File: config.mk
export PLATFORM = asap7
export DESIGN_NAME = mem_rw_arbiter
export DESIGN_NICKNAME = d
export VERILOG_FILES = /design/src/rtl/mem_rw_arbiter.sv
export SDC_FILE = /design/constraint.sdc
export NUM_CORES = 1
export LEC_CHECK = 0
export BUFFER_PORTS_ARGS = -buffer_cell BUFx2_ASAP7_75t_R
export CAP_MARGIN = 20
export CORE_AREA = 1.2 1.2 20.2 20.4
export CORNER = TC
export CTS_CLUSTER_DIAMETER = 10
export DETAILED_ROUTE_END_ITERATION = 16
export DIE_AREA = 0 0 21.4 21.6
export PLACE_DENSITY = 0.68
export REMOVE_ABC_BUFFERS = 1
export SLEW_MARGIN = 20
export SYNTH_ARGS = -nofsm -noshare
export SYNTH_HDL_FRONTEND = slang
export SYNTH_SLANG_ARGS = --single-unit
File: constraint.sdc
# times in ps, capacitances in fF
create_clock -name clk -period 670 [get_ports clk]
set_input_delay 67 -clock clk [delete_from_list [all_inputs] [get_ports clk]]
set_output_delay 67 -clock clk [all_outputs]
set_load 10 [all_outputs]
File: src/rtl/mem_rw_arbiter.sv
// Round-robin arbiter sharing one memory_controller read/write port among NUM_CH masters.
// Latency: grant -> mem_rw valid next cycle; mem_vld -> ch_vld next cycle; 3 cycles minimum per transaction.
// Backpressure: requesters hold their command until ch_vld; a silent memory is cut off after TIMEOUT cycles with ch_err.
module mem_rw_arbiter #(
    parameter int NUM_CH  = 4,
    parameter int ADDR_W  = 32,
    parameter int DATA_W  = 32,
    parameter int TIMEOUT = 255
) (
    input  logic                     clk,
    input  logic                     rst_n,
    input  logic [2*NUM_CH-1:0]      ch_rw,
    input  logic [NUM_CH*ADDR_W-1:0] ch_addr,
    input  logic [NUM_CH*DATA_W-1:0] ch_wr_data,
    output logic [NUM_CH-1:0]        ch_vld,
    output logic [NUM_CH-1:0]        ch_err,
    output logic [DATA_W-1:0]        ch_rd_data,
    output logic [1:0]               mem_rw,
    output logic [ADDR_W-1:0]        mem_addr,
    output logic [DATA_W-1:0]        mem_wr_data,
    input  logic [DATA_W-1:0]        mem_rd_data,
    input  logic                     mem_vld
);

    localparam int GW = $clog2(NUM_CH);
    // A zero TIMEOUT still needs a legal (unused) counter width.
    localparam int CW = (TIMEOUT == 0) ? 1 : $clog2(TIMEOUT + 1);

    typedef enum logic [1:0] {IDLE, BUSY, RESP} state_t;

    state_t        state;
    logic [GW-1:0] last_grant;
    logic [GW-1:0] grant;
    logic [GW-1:0] pick;
    logic          pick_vld;
    logic [CW-1:0] cnt;
    logic [CW:0]   cnt_inc;
    logic          tmo_hit;

    // Rotating priority: first requester after last_grant wins (lowest offset assigned last).
    always_comb begin
        pick     = '0;
        pick_vld = 1'b0;
        for (int k = NUM_CH; k >= 1; k--) begin
            if (ch_rw[2*((int'(last_grant) + k) % NUM_CH) + 1]) begin
                pick     = GW'((int'(last_grant) + k) % NUM_CH);
                pick_vld = 1'b1;
            end
        end
    end

    // Timeout fires on the BUSY cycle whose increment would make the counter equal TIMEOUT.
    always_comb begin
        cnt_inc = {1'b0, cnt} + 1'b1;
        tmo_hit = (TIMEOUT != 0) && (cnt_inc == (CW+1)'(TIMEOUT));
    end

    // Arbiter FSM; every output is a register updated here. mem_rw[0] doubles as the latched op.
    always_ff @(posedge clk or negedge rst_n) begin
        if (!rst_n) begin
            state       <= IDLE;
            last_grant  <= GW'(NUM_CH - 1);
            grant       <= '0;
            cnt         <= '0;
            mem_rw      <= 2'b00;
            mem_addr    <= '0;
            mem_wr_data <= '0;
            ch_vld      <= '0;
            ch_err      <= '0;
            ch_rd_data  <= '0;
        end else begin
            ch_vld <= '0;
            ch_err <= '0;
            case (state)
                IDLE: begin
                    // mem_vld is deliberately ignored here.
                    if (pick_vld) begin
                        grant       <= pick;
                        mem_rw      <= {1'b1, ch_rw[2*int'(pick)]};
                        mem_addr    <= ch_addr[int'(pick)*ADDR_W +: ADDR_W];
                        mem_wr_data <= ch_wr_data[int'(pick)*DATA_W +: DATA_W];
                        cnt         <= '0;
                        state       <= BUSY;
                    end
                end
                BUSY: begin
                    if (mem_vld) begin
                        mem_rw        <= 2'b00;
                        ch_vld[grant] <= 1'b1;
                        if (mem_rw[0]) begin
                            ch_rd_data <= mem_rd_data;
                        end
                        state <= RESP;
                    end else if (tmo_hit) begin
                        mem_rw        <= 2'b00;
                        ch_vld[grant] <= 1'b1;
                        ch_err[grant] <= 1'b1;
                        ch_rd_data    <= '0;
                        state         <= RESP;
                    end else if (cnt != {CW{1'b1}}) begin
                        cnt <= cnt_inc[CW-1:0];
                    end
                end
                RESP: begin
                    last_grant <= grant;
                    cnt        <= '0;
                    state      <= IDLE;
                end
                default: begin
                    state  <= IDLE;
                    mem_rw <= 2'b00;
                end
            endcase
        end
    end

endmodule
File: asap7_excerpts/config.mk
# Some lines of asap7/config.mk
# The design's config.mk overrides what is set with ?=.
export DONT_USE_CELLS          = *x1p*_ASAP7* *xp*_ASAP7*
export DONT_USE_CELLS          += SDF* ICG*
export IO_PLACER_H             ?= M4
export IO_PLACER_V             ?= M5
export PLACE_DENSITY ?= 0.60
export MIN_ROUTING_LAYER       ?= M2
export MIN_CLK_ROUTING_LAYER   ?= M4
export MAX_ROUTING_LAYER       ?= M7
File: asap7_excerpts/tech.lef
# Some lines of asap7/lef/asap7_tech_1x_201209.lef
LAYER M1
  TYPE ROUTING ;
  DIRECTION VERTICAL ;
  PITCH 0.036 ;
  WIDTH 0.018 ;
END M1
LAYER M2
  TYPE ROUTING ;
  DIRECTION HORIZONTAL ;
  WIDTH 0.018 ;
  PITCH 0.045 0.036 ;
END M2
LAYER M3
  TYPE ROUTING ;
  DIRECTION VERTICAL ;
  PITCH 0.036 ;
  WIDTH 0.018 ;
END M3
LAYER M4
  TYPE ROUTING ;
  DIRECTION HORIZONTAL ;
  PITCH 0.048 ;
  WIDTH 0.024 ;
END M4
LAYER M5
  TYPE ROUTING ;
  DIRECTION VERTICAL ;
  PITCH 0.048 ;
  WIDTH 0.024 ;
END M5
LAYER M6
  TYPE ROUTING ;
  DIRECTION HORIZONTAL ;
  PITCH 0.064 ;
  WIDTH 0.032 ;
END M6
LAYER M7
  TYPE ROUTING ;
  DIRECTION VERTICAL ;
  PITCH 0.064 ;
  WIDTH 0.032 ;
  TYPE ROUTING ;
  DIRECTION VERTICAL ;
END M7
# Some lines of asap7/lef/asap7sc7p5t_28_R_1x_220121a.lef
SITE asap7sc7p5t
  CLASS CORE ;
  SIZE 0.054 BY 0.270 ;
END asap7sc7p5t
File: asap7_excerpts/setRC.tcl
# Some lines of asap7/setRC.tcl
# kohm/um and fF/um, for estimates until the routed wires are extracted.
set_layer_rc -layer M2 -resistance 4.62311E-02 -capacitance 1.84542E-01
set_layer_rc -layer M3 -resistance 3.63251E-02 -capacitance 1.53955E-01
set_layer_rc -layer M4 -resistance 2.03083E-02 -capacitance 1.89434E-01
set_layer_rc -layer M5 -resistance 1.93005E-02 -capacitance 1.71593E-01
set_layer_rc -layer M6 -resistance 1.18619E-02 -capacitance 1.76146E-01
set_layer_rc -layer M7 -resistance 1.25311E-02 -capacitance 1.47030E-01
set_wire_rc -signal -resistance 3.23151E-02 -capacitance 1.73323E-01
set_wire_rc -clock -resistance 5.13971E-02 -capacitance 1.44549E-01
File: asap7_excerpts/cells.lib
/* Excerpt of the cell library that the flow read, with its values unchanged. It holds, for a
   selection of cell families, the type with the most instances after synthesis of the first run.
   Some cells of the worst setup path after synthesis of the first run are included. Some of that
   path's arcs have their delay table, with only the index points near the path's slews and loads.
   Units and nominal conditions, the same in each file, are given once. Other cells, attributes and
   tables are omitted. */
/* asap7/lib/NLDM/asap7sc7p5t_AO_RVT_TT_nldm_211120.lib.gz */
library (asap7sc7p5t_AO_RVT_TT_nldm_211120) {
  delay_model : table_lookup;
  capacitive_load_unit (1,ff);
  leakage_power_unit : "1pW";
  time_unit : "1ps";
  voltage_unit : "1V";
  nom_temperature : 25;
  nom_voltage : 0.7;
  operating_conditions (PVT_0P7V_25C) {
    process : 1;
    temperature : 25;
    voltage : 0.7;
  }
  lu_table_template (delay_template_7x7_x1) {
    variable_1 : input_net_transition;
    variable_2 : total_output_net_capacitance;
  }
  cell (AO21x1_ASAP7_75t_R) {
    area : 0.08748;
    leakage_power () {
      value : 121.333;
    }
    pin (Y) {
      direction : output;
      function : "(A1 * A2) + (B)";
    }
    pin (A1) {
      direction : input;
      capacitance : 0.556025;
    }
    pin (A2) {
      direction : input;
      capacitance : 0.57002;
    }
    pin (B) {
      direction : input;
      capacitance : 0.570737;
    }
  }
  cell (AOI211x1_ASAP7_75t_R) {
    area : 0.17496;
    pin (Y) {
      direction : output;
      function : "(!A1 * !B * !C) + (!A2 * !B * !C)";
      timing () {
        related_pin : "A2";
        timing_sense : negative_unate;
        timing_type : combinational;
        cell_rise (delay_template_7x7_x1) {
          index_1 ("20, 40, 80");
          index_2 ("2.88, 5.76");
          values ( \
            "29.3555, 46.1201", \
            "33.2664, 50.1145", \
            "39.1324, 57.5489" \
          );
        }
      }
    }
    pin (A1) {
      direction : input;
      capacitance : 0.821352;
    }
    pin (A2) {
      direction : input;
      capacitance : 0.905058;
    }
    pin (B) {
      direction : input;
      capacitance : 0.880672;
    }
    pin (C) {
      direction : input;
      capacitance : 0.96419;
    }
  }
}
/* asap7/lib/NLDM/asap7sc7p5t_INVBUF_RVT_TT_nldm_220122.lib.gz */
library (asap7sc7p5t_INVBUF_RVT_TT_nldm_211120) {
  lu_table_template (delay_template_7x7_x1) {
    variable_1 : input_net_transition;
    variable_2 : total_output_net_capacitance;
  }
  cell (BUFx3_ASAP7_75t_R) {
    area : 0.08748;
    pin (Y) {
      direction : output;
      function : "A";
      timing () {
        related_pin : "A";
        timing_sense : positive_unate;
        timing_type : combinational;
        cell_rise (delay_template_7x7_x1) {
          index_1 ("20, 40, 80");
          index_2 ("2.88, 5.76");
          values ( \
            "22.7706, 26.961", \
            "28.069, 32.3295", \
            "35.2581, 39.5581" \
          );
        }
      }
    }
    pin (A) {
      direction : input;
      capacitance : 0.62959;
    }
  }
  cell (INVx1_ASAP7_75t_R) {
    area : 0.04374;
    leakage_power () {
      value : 51.1588;
    }
    pin (Y) {
      direction : output;
      function : "!A";
    }
    pin (A) {
      direction : input;
      capacitance : 0.619928;
    }
  }
}
/* asap7/lib/NLDM/asap7sc7p5t_SEQ_RVT_TT_nldm_220123.lib */
library (asap7sc7p5t_SEQ_RVT_TT_nldm_220123) {
  lu_table_template (delay_template_7x7) {
    variable_1 : input_net_transition;
    variable_2 : total_output_net_capacitance;
  }
  cell (DFFASRHQNx1_ASAP7_75t_R) {
    area : 0.37908;
    leakage_power () {
      value : 288.555;
    }
    pin (QN) {
      direction : output;
      function : "IQN";
      timing () {
        related_pin : "CLK";
        timing_sense : non_unate;
        timing_type : rising_edge;
        cell_fall (delay_template_7x7) {
          index_1 ("5, 10, 20");
          index_2 ("2.88, 5.76");
          values ( \
            "67.2161, 80.6453", \
            "68.9454, 82.3745", \
            "72.3062, 85.7377" \
          );
        }
      }
    }
    pin (CLK) {
      direction : input;
      capacitance : 0.462899;
    }
    pin (D) {
      direction : input;
      capacitance : 0.561679;
    }
    pin (RESETN) {
      direction : input;
      capacitance : 0.73979;
    }
    pin (SETN) {
      direction : input;
      capacitance : 1.07945;
    }
    ff (IQN,IQNN) {
      clear : "!SETN";
      clocked_on : "CLK";
      next_state : "!D";
      preset : "!RESETN";
    }
  }
}
/* asap7/lib/NLDM/asap7sc7p5t_SIMPLE_RVT_TT_nldm_211120.lib.gz */
library (asap7sc7p5t_SIMPLE_RVT_TT_nldm_211120) {
  lu_table_template (delay_template_7x7_x1) {
    variable_1 : input_net_transition;
    variable_2 : total_output_net_capacitance;
  }
  cell (AND2x2_ASAP7_75t_R) {
    area : 0.08748;
    leakage_power () {
      value : 149.786;
    }
    pin (Y) {
      direction : output;
      function : "(A * B)";
    }
    pin (A) {
      direction : input;
      capacitance : 0.483326;
    }
    pin (B) {
      direction : input;
      capacitance : 0.526322;
    }
  }
  cell (AND3x1_ASAP7_75t_R) {
    area : 0.08748;
    pin (Y) {
      direction : output;
      function : "(A * B * C)";
      timing () {
        related_pin : "C";
        timing_sense : positive_unate;
        timing_type : combinational;
        cell_rise (delay_template_7x7_x1) {
          index_1 ("20, 40");
          index_2 ("0.72, 1.44");
          values ( \
            "26.0358, 29.7683", \
            "28.9377, 32.7618" \
          );
        }
      }
    }
    pin (A) {
      direction : input;
      capacitance : 0.589755;
    }
    pin (B) {
      direction : input;
      capacitance : 0.553015;
    }
    pin (C) {
      direction : input;
      capacitance : 0.55229;
    }
  }
  cell (OR3x1_ASAP7_75t_R) {
    area : 0.08748;
    pin (Y) {
      direction : output;
      function : "(A) + (B) + (C)";
      timing () {
        related_pin : "A";
        timing_sense : positive_unate;
        timing_type : combinational;
        cell_fall (delay_template_7x7_x1) {
          index_1 ("40, 80");
          index_2 ("1.44, 2.88, 5.76");
          values ( \
            "38.7962, 44.7739, 55.0552", \
            "47.0516, 53.1983, 63.8639" \
          );
        }
      }
    }
    pin (A) {
      direction : input;
      capacitance : 0.591509;
    }
    pin (B) {
      direction : input;
      capacitance : 0.553062;
    }
    pin (C) {
      direction : input;
      capacitance : 0.553348;
    }
  }
}
---- Use of the excerpt's cells after synthesis of the first run ----
cells by type
  cell              number  total area (um2)
  AND2x2            200     17.496
  DFFASRHQNx1       120     45.490
  INVx1             119     5.205
  AO21x1            100     8.748
  AND3x1            45      3.937
  OR3x1             4       0.350
  BUFx3             3       0.262
  AOI211x1          1       0.175
  other types (18)  231     24.990
  total             823     106.653

---- Worst setup path after synthesis of the first run, arc by arc ----
Ideal clock, no wire load.
start of the path
  path kind ............................... register -> register
  launch clock arrival .................... 0.0 ps
arcs
  cell         pins       edges         input slew (ps)  fanout  load capacitance (fF)  cell delay (ps)  arrival at the output (ps)
  DFFASRHQNx1  CLK -> QN  rise -> fall  0.0              5       3.79                   69.7             69.7
  OR3x1        A -> Y     fall -> fall  43.9             4       2.01                   42.0             111.7
  OR5x1        D -> Y     fall -> fall  21.2             4       3.18                   61.1             172.8
  AOI211x1     A2 -> Y    fall -> rise  33.5             7       4.52                   41.6             214.4
  OA21x2       B -> Y     rise -> rise  68.4             5       2.99                   37.7             252.1
  BUFx3        A -> Y     rise -> rise  21.0             10      5.52                   26.9             279.0
  AND3x1       C -> Y     rise -> rise  20.5             1       0.57                   25.3             304.3
  AO21x2       B -> Y     rise -> rise  11.9             1       0.56                   16.1             320.3
end of the path
  data arrival time ....................... 320.3 ps
  required time ........................... 650.7 ps
  slack ................................... 330.4 ps

==> results of run 1 <==
==> stage by stage <==
stage	instance area, um2	hold WS [ps]
6_report	147.0	7.838
4_1_cts	147.0	9.884
3_5_place_dp	141.9	59.67
3_3_place_gp	141.9	60.61
2_1_floorplan	107.5	40.33
5_1_grt	147.0	7.211
==> where the power goes <==
| group | total (uW) | internal, uW | switching [uW] | leakage [uW] |
|---|---|---|---|---|
| clock network | 230 | 136 | 94.3 | 0.00715 |
| logic | 981 | 372 | 609 | 0.0820 |
| registers | 347 | 315 | 31.7 | 0.0195 |
| total | 1560 | 822 | 735 | 0.109 |
==> routing by layer <==
metal / track usage (%) / up-vias / routed length, um / part of all wire, %
M5: 3.068 / 0 / 208 / 6.4
M6: 0 / 0 / 0 / 0
M2: 16.95 / 4884 / 1125 / 35
M4: 6.049 / 201 / 533 / 16
M1: - / 3613 / - / -
M7: 0 / - / 0 / 0
M3: 15.07 / 788 / 1389 / 43
==> worst reg2reg max path: stages, from the launching register on <==
cell	delay, ps
DFFASRHQNx1	75
NAND2x1	25
OA211x2	33
OA21x2	71
BUFx6f	60
AND2x2	94
AO21x1	16
AO221x1	28
==> synthesized netlist by cell type, drive strengths merged <==
cell type	number	area (um2)
AND2	200	17.50
AO21	130	11.81
DFFASRHQN	120	45.49
INV	119	5.205
AO221	65	9.477
BUF	59	4.345
AND3	45	3.937
OA21	45	4.593
NAND2	7	0.6124
OAI21	6	0.6998
OR2	4	0.3499
OR3	4	0.3499
AOI21	3	0.3499
NOR2	3	0.2624
OA211	3	0.3499
OR4	2	0.2041
AO32	1	0.1166
AOI211	1	0.1750
AOI221	1	0.2041
NAND3	1	0.1604
OAI22	1	0.1458
OR5	1	0.1166
TIEHI	1	0.04374
XOR2	1	0.1604
==> cell type report <==
type	count	area, um2	area share (%)
clock inverter	9	0.7727	0.5258
tie	120	5.249	3.572
tap	140	4.082	2.778
inverter	119	5.205	3.542
multi-input combinational	524	51.57	35.09
sequential	120	45.49	30.96
timing repair buffer	411	30.31	20.63
clock buffer	23	4.272	2.907
==> registers in the layout (all words and copies together), names as in the netlist <==
signal / count
ch_rd_data: 32
mem_addr: 32
mem_wr_data: 32
cnt: 8
ch_err: 4
ch_vld: 4
grant: 2
last_grant: 2
mem_rw: 2
state: 2
==> logic make-up after synthesis <==
kind of cell	Yosys count	share of synthesized area, %
compound gates	256	26.18
xor+xnor	1	0.1504
buf+inv	178	8.954
flops	120	42.65
other cells	1	0.04101
simple gates	267	22.02
==> how the worst max path moves through the flow <==
stage | depth (start not counted) | end | slack [ps] | from
after global placement | 8 | mem_addr[7] | 251 | ch_rw[1]
final | 7 | mem_addr[30] | 250 | last_grant[0]
after CTS | 7 | mem_addr[4] | 262 | last_grant[0]
after floorplan | 6 | mem_rw[0] | 85 | ch_rw[1]
after global routing | 7 | mem_addr[4] | 226 | last_grant[0]
after detailed placement | 8 | mem_addr[7] | 250 | ch_rw[1]
==> impl_metrics.py, run 1 <==
metrics = {
    "final_layout": {
        "finalNonFillerCells": 1466,
        "syn_to_final_growth_pct": 37.79,
        "final_util_pct": 41.02,
        "fill_cells": 1832,
        "final_common_cell": "BUFx2",
        "nets": 1612,
        "drive_above_1_share_pct": 54.75,
        "antennaDiodeCount": 0,
        "mostFrequentLayoutCells": "405 x BUFx2, 200 x AND2x2, 120 x DFFASRHQNx1, 120 x TIEHIx1, 119 x INVx1",
    },
    "routing": {
        "routed_wl_mm": 3.257,
        "num_vias": 9486,
        "wl_per_cell_um": 2.222,
        "avgViaCountPerCell": 6.471,
        "first_pass_iters": 4,
        "drcViolationCount": 0,
        "ant_nets": 0,
        "dr.first_iter.drc_count": 260,
    },
    "floorplanning": {
        "row_count": 70,
        "die_w_um": 21.40,
        "die_h_um": 21.60,
        "io_pins": 405,
        "initial_utilization_pct": 29.77,
        "core_um2": 358.2,
        "die-area_um2": 462.2,
    },
    "timing": {
        "setup_ws_ps": 249.7,
        "maxSlewHeadroom_pct": 21.66,
        "slew_violations": 0,
        "period_needed_ps": 420.3,
        "worst_slew_pin_slew_ps": 250.7,
        "period_share_pct": 62.74,
        "hold_viol": 0,
        "rsz0062_at_grt": "no",
        "fin_skew_ps": 5.323,
        "setup_viol_count_final": 0,
        "tns_ps": 0,
        "clock.fmax_mhz": 2379,
    },
    "power": {
        "power.density_nw_per_um2": 10600,
        "peakVddDrop_mv": 3.230,
        "power_uw": 1558,
        "leakage_uw": 0.1087,
    },
    "clock_tree": {
        "clockRootBuffer": "BUFx4",
        "cts-hold-fix-buffers": 0,
        "cts_setup_buffers": 0,
        "clkTransAtPathRegs_ps": 15,
        "cts_tree": "built",
        "cts_inserted_buffers": 17,
        "clk_path_buf_depth": 2,
        "worstSkewPairLatency_ps": 83,
        "cts_max_level": 4,
        "clock-sinks": 120,
        "cts_resized": 0,
    },
    "worst_setup_path": {
        "r2r_start": "last_grant[0]",
        "worstSetupStartpointType": "register",
        "r2r_setup_slack_ps": 250,
        "crit_family": "compound AO/OA/AOI/OAI gates",
        "worst-path-buf-inv": 1,
        "max_stage_delay_ps": 75,
        "worst_setup_path_end_kind": "register",
        "cp_slowest_cell": "DFFASRHQNx1",
        "critical_path_class": "reg2reg",
        "crit_chain": "NAND2x1 -> OA211x2 -> OA21x2 -> BUFx6f -> AND2x2 -> AO21x1 -> AO221x1",
        "worstPathMaxFanout": 91,
        "critPathArrivalTime_ps": 484,
        "reg2reg_depth": 7,
        "r2r_end": "mem_addr[30]",
        "cp.required_ps": 733,
    },
    "yosys": {
        "seq_area_frac_synth_pct": 42.65,
        "synth_cell_type_count": 26,
        "syn_area_per_cell_um2": 0.1296,
        "syn_area_um2": 106.7,
        "yosysWarnings": 1,
        "synth_seq_cells": 120,
        "synth_cells": 823,
    },
    "status": {
        "status": "complete, no violations",
    },
    "place": {
        "io_buffers": 404,
        "gp_congestion": 0.5774,
        "hpwl_mm": 2.521,
        "place_inst": 1434,
        "preCtsSetupSlack_ps": 250.0,
    },
    "global_route": {
        "grt_pass1_vias": 9121,
        "grt_pass1_wl_mm": 4.825,
        "grt_max_degree": 92,
        "grt_overflow": 0,
        "grt_usage_pct": 8.305,
    },
    "min_path": {
        "hp-class": "in2async",
    },
    "run": {
        "cap_violations": 0,
    },
}
(Power assumes the default switching activity.)
==> run 2: changes to the inputs <==
Clock period 670 ps to 395 ps, I/O delays scaled along.
==> run 2 against run 1 <==
Compared with the run above: first-iteration DRC count decreased by 14%; critical path depth increased by 1; register-to-register slack got worse by 240 ps; routed wire length increased by 5.4%; clock skew increased by 0.84 ps; critical path type unchanged; largest cell class unchanged; largest power group unchanged.
==> impl_metrics.py, run 2 (same netlist as run 1, synthesis figures left out) <==
metrics = {
    "clock_tree": {
        "worstSkewPairLatency_ps": 84,
        "clkTransAtPathRegs_ps": 16,
        "clockRootBuffer": "BUFx4",
        "cts_resized": 0,
        "clk_path_buf_depth": 2,
        "cts_tree": "built",
        "cts_inserted_buffers": 17,
        "cts_max_level": 4,
        "clock-sinks": 120,
    },
    "worst_setup_path": {
        "crit_chain": "NAND2x1 -> OA211x2 -> OA21x2 -> BUFx10 -> AND2x2 -> AO21x1 -> AO221x1 -> BUFx2",
        "cp_slowest_cell": "DFFASRHQNx1",
        "r2r_setup_slack_ps": 12,
        "cp.required_ps": 472,
        "critical_path_class": "reg2reg",
        "worstPathMaxFanout": 90,
        "startpoint": "last_grant[0]",
        "worstSetupStartpointType": "register",
        "r2r_end": "mem_wr_data[5]",
        "worst_setup_path_end_kind": "register",
        "max_stage_delay_ps": 72,
        "critPathArrivalTime_ps": 460,
        "reg2reg_depth": 8,
        "r2r_start": "last_grant[0]",
    },
    "place": {
        "gp_congestion": 0.5856,
        "io_buffers": 404,
        "hpwl_mm": 2.611,
        "preCtsSetupSlack_ps": 48.67,
    },
    "timing": {
        "setup_viol_count_final": 0,
        "clock.fmax_mhz": 2611,
        "tns_ps": 0,
        "maxSlewHeadroom_pct": 34.32,
        "worst_slew_pin_slew_ps": 210.2,
        "period_share_pct": 96.95,
        "fin_skew_ps": 6.167,
        "setup_ws_ps": 12.04,
        "rsz0062_at_grt": "no",
        "hold_viol": 0,
        "period_needed_ps": 383.0,
        "slew_violations": 0,
        "hold_ws_ps": 6.457,
    },
    "global_route": {
        "grt_usage_pct": 8.793,
        "grt_overflow": 0,
        "grt_pass1_wl_mm": 5.165,
        "grt_pass1_vias": 9777,
        "grt_max_degree": 91,
    },
    "run": {
        "cap_violations": 0,
    },
    "final_layout": {
        "fill_cells": 1752,
        "nets": 1752,
        "mostFrequentLayoutCells": "530 x BUFx2, 200 x AND2x2, 120 x DFFASRHQNx1, 120 x TIEHIx1, 119 x INVx1",
        "top_regs": "ch_rd_data (32), mem_addr (32), mem_wr_data (32)",
        "syn_to_final_growth_pct": 48.27,
        "drive_above_1_share_pct": 59.07,
        "antennaDiodeCount": 0,
        "final_common_cell": "BUFx2",
        "final_util_pct": 44.14,
    },
    "floorplanning": {
        "row_count": 70,
        "initial_utilization_pct": 29.77,
        "core_um2": 358.2,
        "die_h_um": 21.60,
        "die-area_um2": 462.2,
        "die_w_um": 21.40,
        "io_pins": 405,
    },
    "power": {
        "leakage_uw": 0.1204,
        "power_uw": 2760,
        "power.density_nw_per_um2": 17450,
        "peakVddDrop_mv": 4.346,
    },
    "routing": {
        "wl_per_cell_um": 2.137,
        "ant_nets": 0,
        "first_pass_iters": 4,
        "avgViaCountPerCell": 6.340,
        "routed_wl_mm": 3.432,
        "num_vias": 10182,
        "drcViolationCount": 0,
        "dr.first_iter.drc_count": 224,
    },
    "min_path": {
        "hp-class": "in2async",
    },
    "status": {
        "status": "complete, no violations",
    },
}
## run 2: worst max-delay path, delay by kind of cell (launching register included)
kind            cells  cell delay (ps)
buf+inv             2               49
flops               1               72
simple gates        2               70
compound gates      4              122
## run 2: how the worst max path moves through the flow
stage | cells past startpoint | end
6_report | 8 | mem_wr_data[5]
5_1_grt | 7 | ch_rd_data[21]
4_1_cts | 7 | ch_rd_data[21]
3_5_place_dp | 7 | ch_rd_data[0]
3_3_place_gp | 7 | ch_rd_data[1]
2_1_floorplan | 6 | mem_rw[0]
## run 2: metrics by stage
stage | cell area, um2 | std cells
finish | 158.1 | 1606
CTS | 157.5 | 1597
global placement | 143.3 | 1447
global route | 158.1 | 1606
detailed placement | 143.3 | 1447
floorplan | 107.5 | 883
## run 2: metal layers
layer	part of all wire (%)	wire length [um]	GRT usage, %
M2	35	1194	18.18
M3	43	1479	15.91
M4	15	528	5.932
M5	6.7	230	3.534
M6	0	0	0
M7	0	0	0
## run 2: repair_timing
action,CTS,global route
endpoints found under the hold margin,110,9
hold buffers,118,9
setup buffers,0,0
## run 2: report_power, final
part	switching, uW	leakage, uW	internal [uW]
sequential	55.4	0.0195	534
clock	171	0.00769	241
combinational	1060	0.0932	697
total	1290	0.120	1470
## run 2: cell type report
type / count / area [um2] / share of cell area, %
multi-input cells: 524 / 51.57 / 32.61
inverters: 119 / 5.205 / 3.292
clock inverters: 10 / 1.181 / 0.7468
tie cells: 120 / 5.249 / 3.319
clock buffers: 22 / 4.359 / 2.757
flip-flops and latches: 120 / 45.49 / 28.77
repair buffers: 551 / 41.00 / 25.93
well taps: 140 / 4.082 / 2.582
==> run 3: changes to the inputs <==
Settings changed: ABC_AREA set to 1, CORE_AREA 1.2 1.2 20.2 20.4 to 1 1 22.2 22.4, DIE_AREA 0 0 21.4 21.6 to 0 0 23.2 23.4, PLACE_DENSITY 0.68 to 0.66.
==> run 3 against run 2 <==
Compared with the run above: non-clock buffer count grew 270; synthesized cell count grew 36%; cell area grew 30%; combinational power rose by 80%; clock power shrank 4%; via count increased by 36%; critical path type unchanged; clock-buffer cell count is 3 lower; total power up 54%; flip-flop and latch count unchanged; sequential power rose by 18%; first-iteration DRC count is 34% lower.
==> impl_metrics.py, run 3 <==
metrics = {
    "worst_setup_path": {
        "worst_setup_path_end_kind": "register",
        "startpoint": "last_grant[0]",
        "path_depth": 13,
        "cp.required_ps": 461,
        "critical_path_class": "reg2reg",
        "worst-path-buf-inv": 5,
        "worstSetupStartpointType": "register",
        "reg2reg_depth": 13,
        "r2r_end": "mem_addr[15]",
        "critPathArrivalTime_ps": 450,
        "crit_family": "buffers and inverters",
        "crit_chain": "BUFx3 -> INVx3 -> AND2x2 -> OAI21x1 -> OAI21x1 -> BUFx3 -> AOI211x1 -> BUFx6f -> NOR2x2 -> BUFx6f -> AOI21x1 -> AOI21x1 -> NAND2x1",
        "r2r_start": "last_grant[0]",
        "worstPathMaxFanout": 24,
        "r2r_setup_slack_ps": 10,
        "cp_slowest_cell": "DFFASRHQNx1",
        "max_stage_delay_ps": 63,
    },
    "timing": {
        "fin_skew_ps": 8.738,
        "maxSlewHeadroom_pct": 40.40,
        "setup_ws_ps": 10.37,
        "period_needed_ps": 384.6,
        "period_share_pct": 97.37,
        "setup_viol_count_final": 0,
        "worst_slew_pin_slew_ps": 190.7,
        "hold_ws_ps": 4.600,
        "hold_viol": 0,
        "tns_ps": 0,
        "clock.fmax_mhz": 2600,
        "slew_violations": 0,
    },
    "final_layout": {
        "postLayoutCellArea_um2": 205.5,
        "drive_above_1_share_pct": 46.39,
        "top_regs": "ch_rd_data (32), mem_addr (32), mem_wr_data (32)",
        "finalNonFillerCells": 2176,
        "final_common_cell": "BUFx2",
        "antennaDiodeCount": 0,
        "syn_to_final_growth_pct": 53.91,
        "mostFrequentLayoutCells": "774 x BUFx2, 249 x INVx1, 163 x AOI21x1, 126 x OAI21x1",
        "nets": 2306,
    },
    "yosys": {
        "netlist_top_cells_area": "DFFASRHQNx1 34%, AOI21x1 14%, OAI21x1 11%",
        "seq_area_frac_synth_pct": 34.08,
        "syn_area_um2": 133.5,
        "synth_flop_cell": "DFFASRHQNx1",
        "yosys.area.top_type": "DFFASRHQNx1",
        "yosysWarnings": 1,
        "yosysTopAreaCellShare_pct": 34.08,
        "synth_common_cells": "251 x INVx1, 163 x AOI21x1, 126 x OAI21x1",
        "syn_area_per_cell_um2": 0.1190,
        "synth_cell_type_count": 31,
        "synth_cells": 1122,
        "synthArstFlopShare_pct": 100.0,
        "synth_seq_cells": 120,
        "yosysMostFrequentCell": "INVx1",
    },
    "floorplanning": {
        "die_w_um": 23.20,
        "row_count": 78,
        "die-area_um2": 542.9,
        "core_um2": 445.8,
        "initial_utilization_pct": 29.94,
        "die_h_um": 23.40,
        "io_pins": 405,
    },
    "global_route": {
        "grt_max_degree": 60,
        "grt_pass1_vias": 13510,
        "grt_usage_pct": 9.925,
        "grt_pass1_wl_mm": 6.930,
        "grt_overflow": 0,
    },
    "place": {
        "place_inst": 1766,
        "io_buffers": 404,
        "gp_congestion": 0.5699,
        "place_area_um2": 171.5,
        "hpwl_mm": 3.154,
        "preCtsSetupSlack_ps": -12.78,
    },
    "power": {
        "p_sw_share_pct": 57.17,
        "clock_power_share_pct": 9.3,
        "power.density_nw_per_um2": 20720,
        "internal_power_uw": 1823,
        "leakage_uw": 0.1504,
        "switchingPower_uw": 2433,
        "p_comb_share_pct": 74.4,
        "peakVddDrop_mv": 7.828,
        "seq_power_share_pct": 16.3,
    },
    "routing": {
        "avgViaCountPerCell": 6.368,
        "drcViolationCount": 0,
        "num_vias": 13857,
        "wl_per_cell_um": 2.092,
        "dr.first_iter.drc_count": 147,
        "first_pass_iters": 4,
        "routed_wl_mm": 4.552,
        "ant_nets": 0,
    },
    "clock_tree": {
        "clk_path_buf_depth": 2,
        "cts_tree": "built",
        "worstSkewPairLatency_ps": 88,
        "cts_max_level": 4,
        "clockRootBuffer": "BUFx4",
        "clkTransAtPathRegs_ps": 16,
        "cts_inserted_buffers": 17,
        "clock-sinks": 120,
    },
    "min_path": {
        "hp-class": "in2reg",
        "whs_endpoint": "mem_wr_data[24]",
        "hold_path_depth": 4,
        "hp-start": "ch_wr_data[88]",
    },
    "status": {
        "status": "complete, no violations",
    },
    "run": {
        "cap_violations": 0,
    },
}
-- run 3: cell types whose count changed after synthesis, moves of 93 or more --
| cell | change |
|---|---|
| AND2x2 | -190 |
| AOI21x1 | +160 |
| INVx1 | +132 |
| OAI21x1 | +120 |
| NOR2x1 | +104 |
| AO21x1 | -93 |
-- run 3: logic make-up after synthesis --
family	after synthesis	share of synthesized area, %
simple gates	310	21.88
compound gates	357	30.55
xor+xnor	7	0.8410
other cells	1	0.03277
buf+inv	327	12.63
flops	120	34.08
-- run 3: layout make-up --
class                   instances  area [um2]
flip-flops and latches        120       45.49
tie cells                     120       5.249
clock buffers                  19       3.645
multi-input cells             674       71.11
clock inverters                13       2.202
repair buffers                821       62.07
inverters                     253       11.15
fillers                      2031       240.3
well taps                     156       4.549
-- run 3: worst max-delay path by stage --
stage | end | slack (ps)
detailed placement | mem_addr[30] | -13
global placement | mem_addr[27] | -8
finish | mem_addr[15] | 10
floorplan | mem_addr[10] | -436
global route | mem_wr_data[31] | -0.7
CTS | mem_addr[5] | 5
-- run 3: worst register-to-register path, stage by stage (launching register included) --
cell and delay (ps):
DFFASRHQNx1 63, BUFx3 25, INVx3 13, AND2x2 29, OAI21x1 29, OAI21x1 27
BUFx3 25, AOI211x1 16, BUFx6f 23, NOR2x2 15, BUFx6f 32, AOI21x1 36
AOI21x1 13, NAND2x1 15
-- run 3: stage by stage --
| step | power (uW) | util (%) |
|---|---|---|
| finish | 4257 | 46.09 |
| global route | 4417 | 46.09 |
| CTS | 4216 | 45.61 |
| detailed placement | 3755 | 38.47 |
| global placement | 3730 | 38.47 |
| floorplan | 3135 | - |
-- run 3: power by group through the flow --
stage | Sequential [uW] | Combinational, uW | Clock [uW]
2_1_floorplan | 700 | 2440 | 0
3_3_place_gp | 702 | 3030 | 0
3_5_place_dp | 703 | 3050 | 0
4_1_cts | 694 | 3120 | 401
5_1_grt | 703 | 3300 | 414
6_report | 695 | 3170 | 394
-- run 3: metal layers --
metal  vias up  part of all wire, %  track usage [%]  routed length, um
M1        5224                    -                -                  -
M2        7252                   33            20.69               1513
M3        1145                   48            20.25               2171
M4         236                   14            4.080                615
M5           0                  5.5            3.558                251
M6           0                    0                0                  0
M7           -                    0                0                  0
-- run 3: timing repair --
item                       CTS  global route
setup endpoints to repair   65            65
pin swaps                    0             9
setup buffers                2             6
hold buffers               353            17
gates resized for setup      1             3
gates cloned                 0             1
hold endpoints to repair   138            14
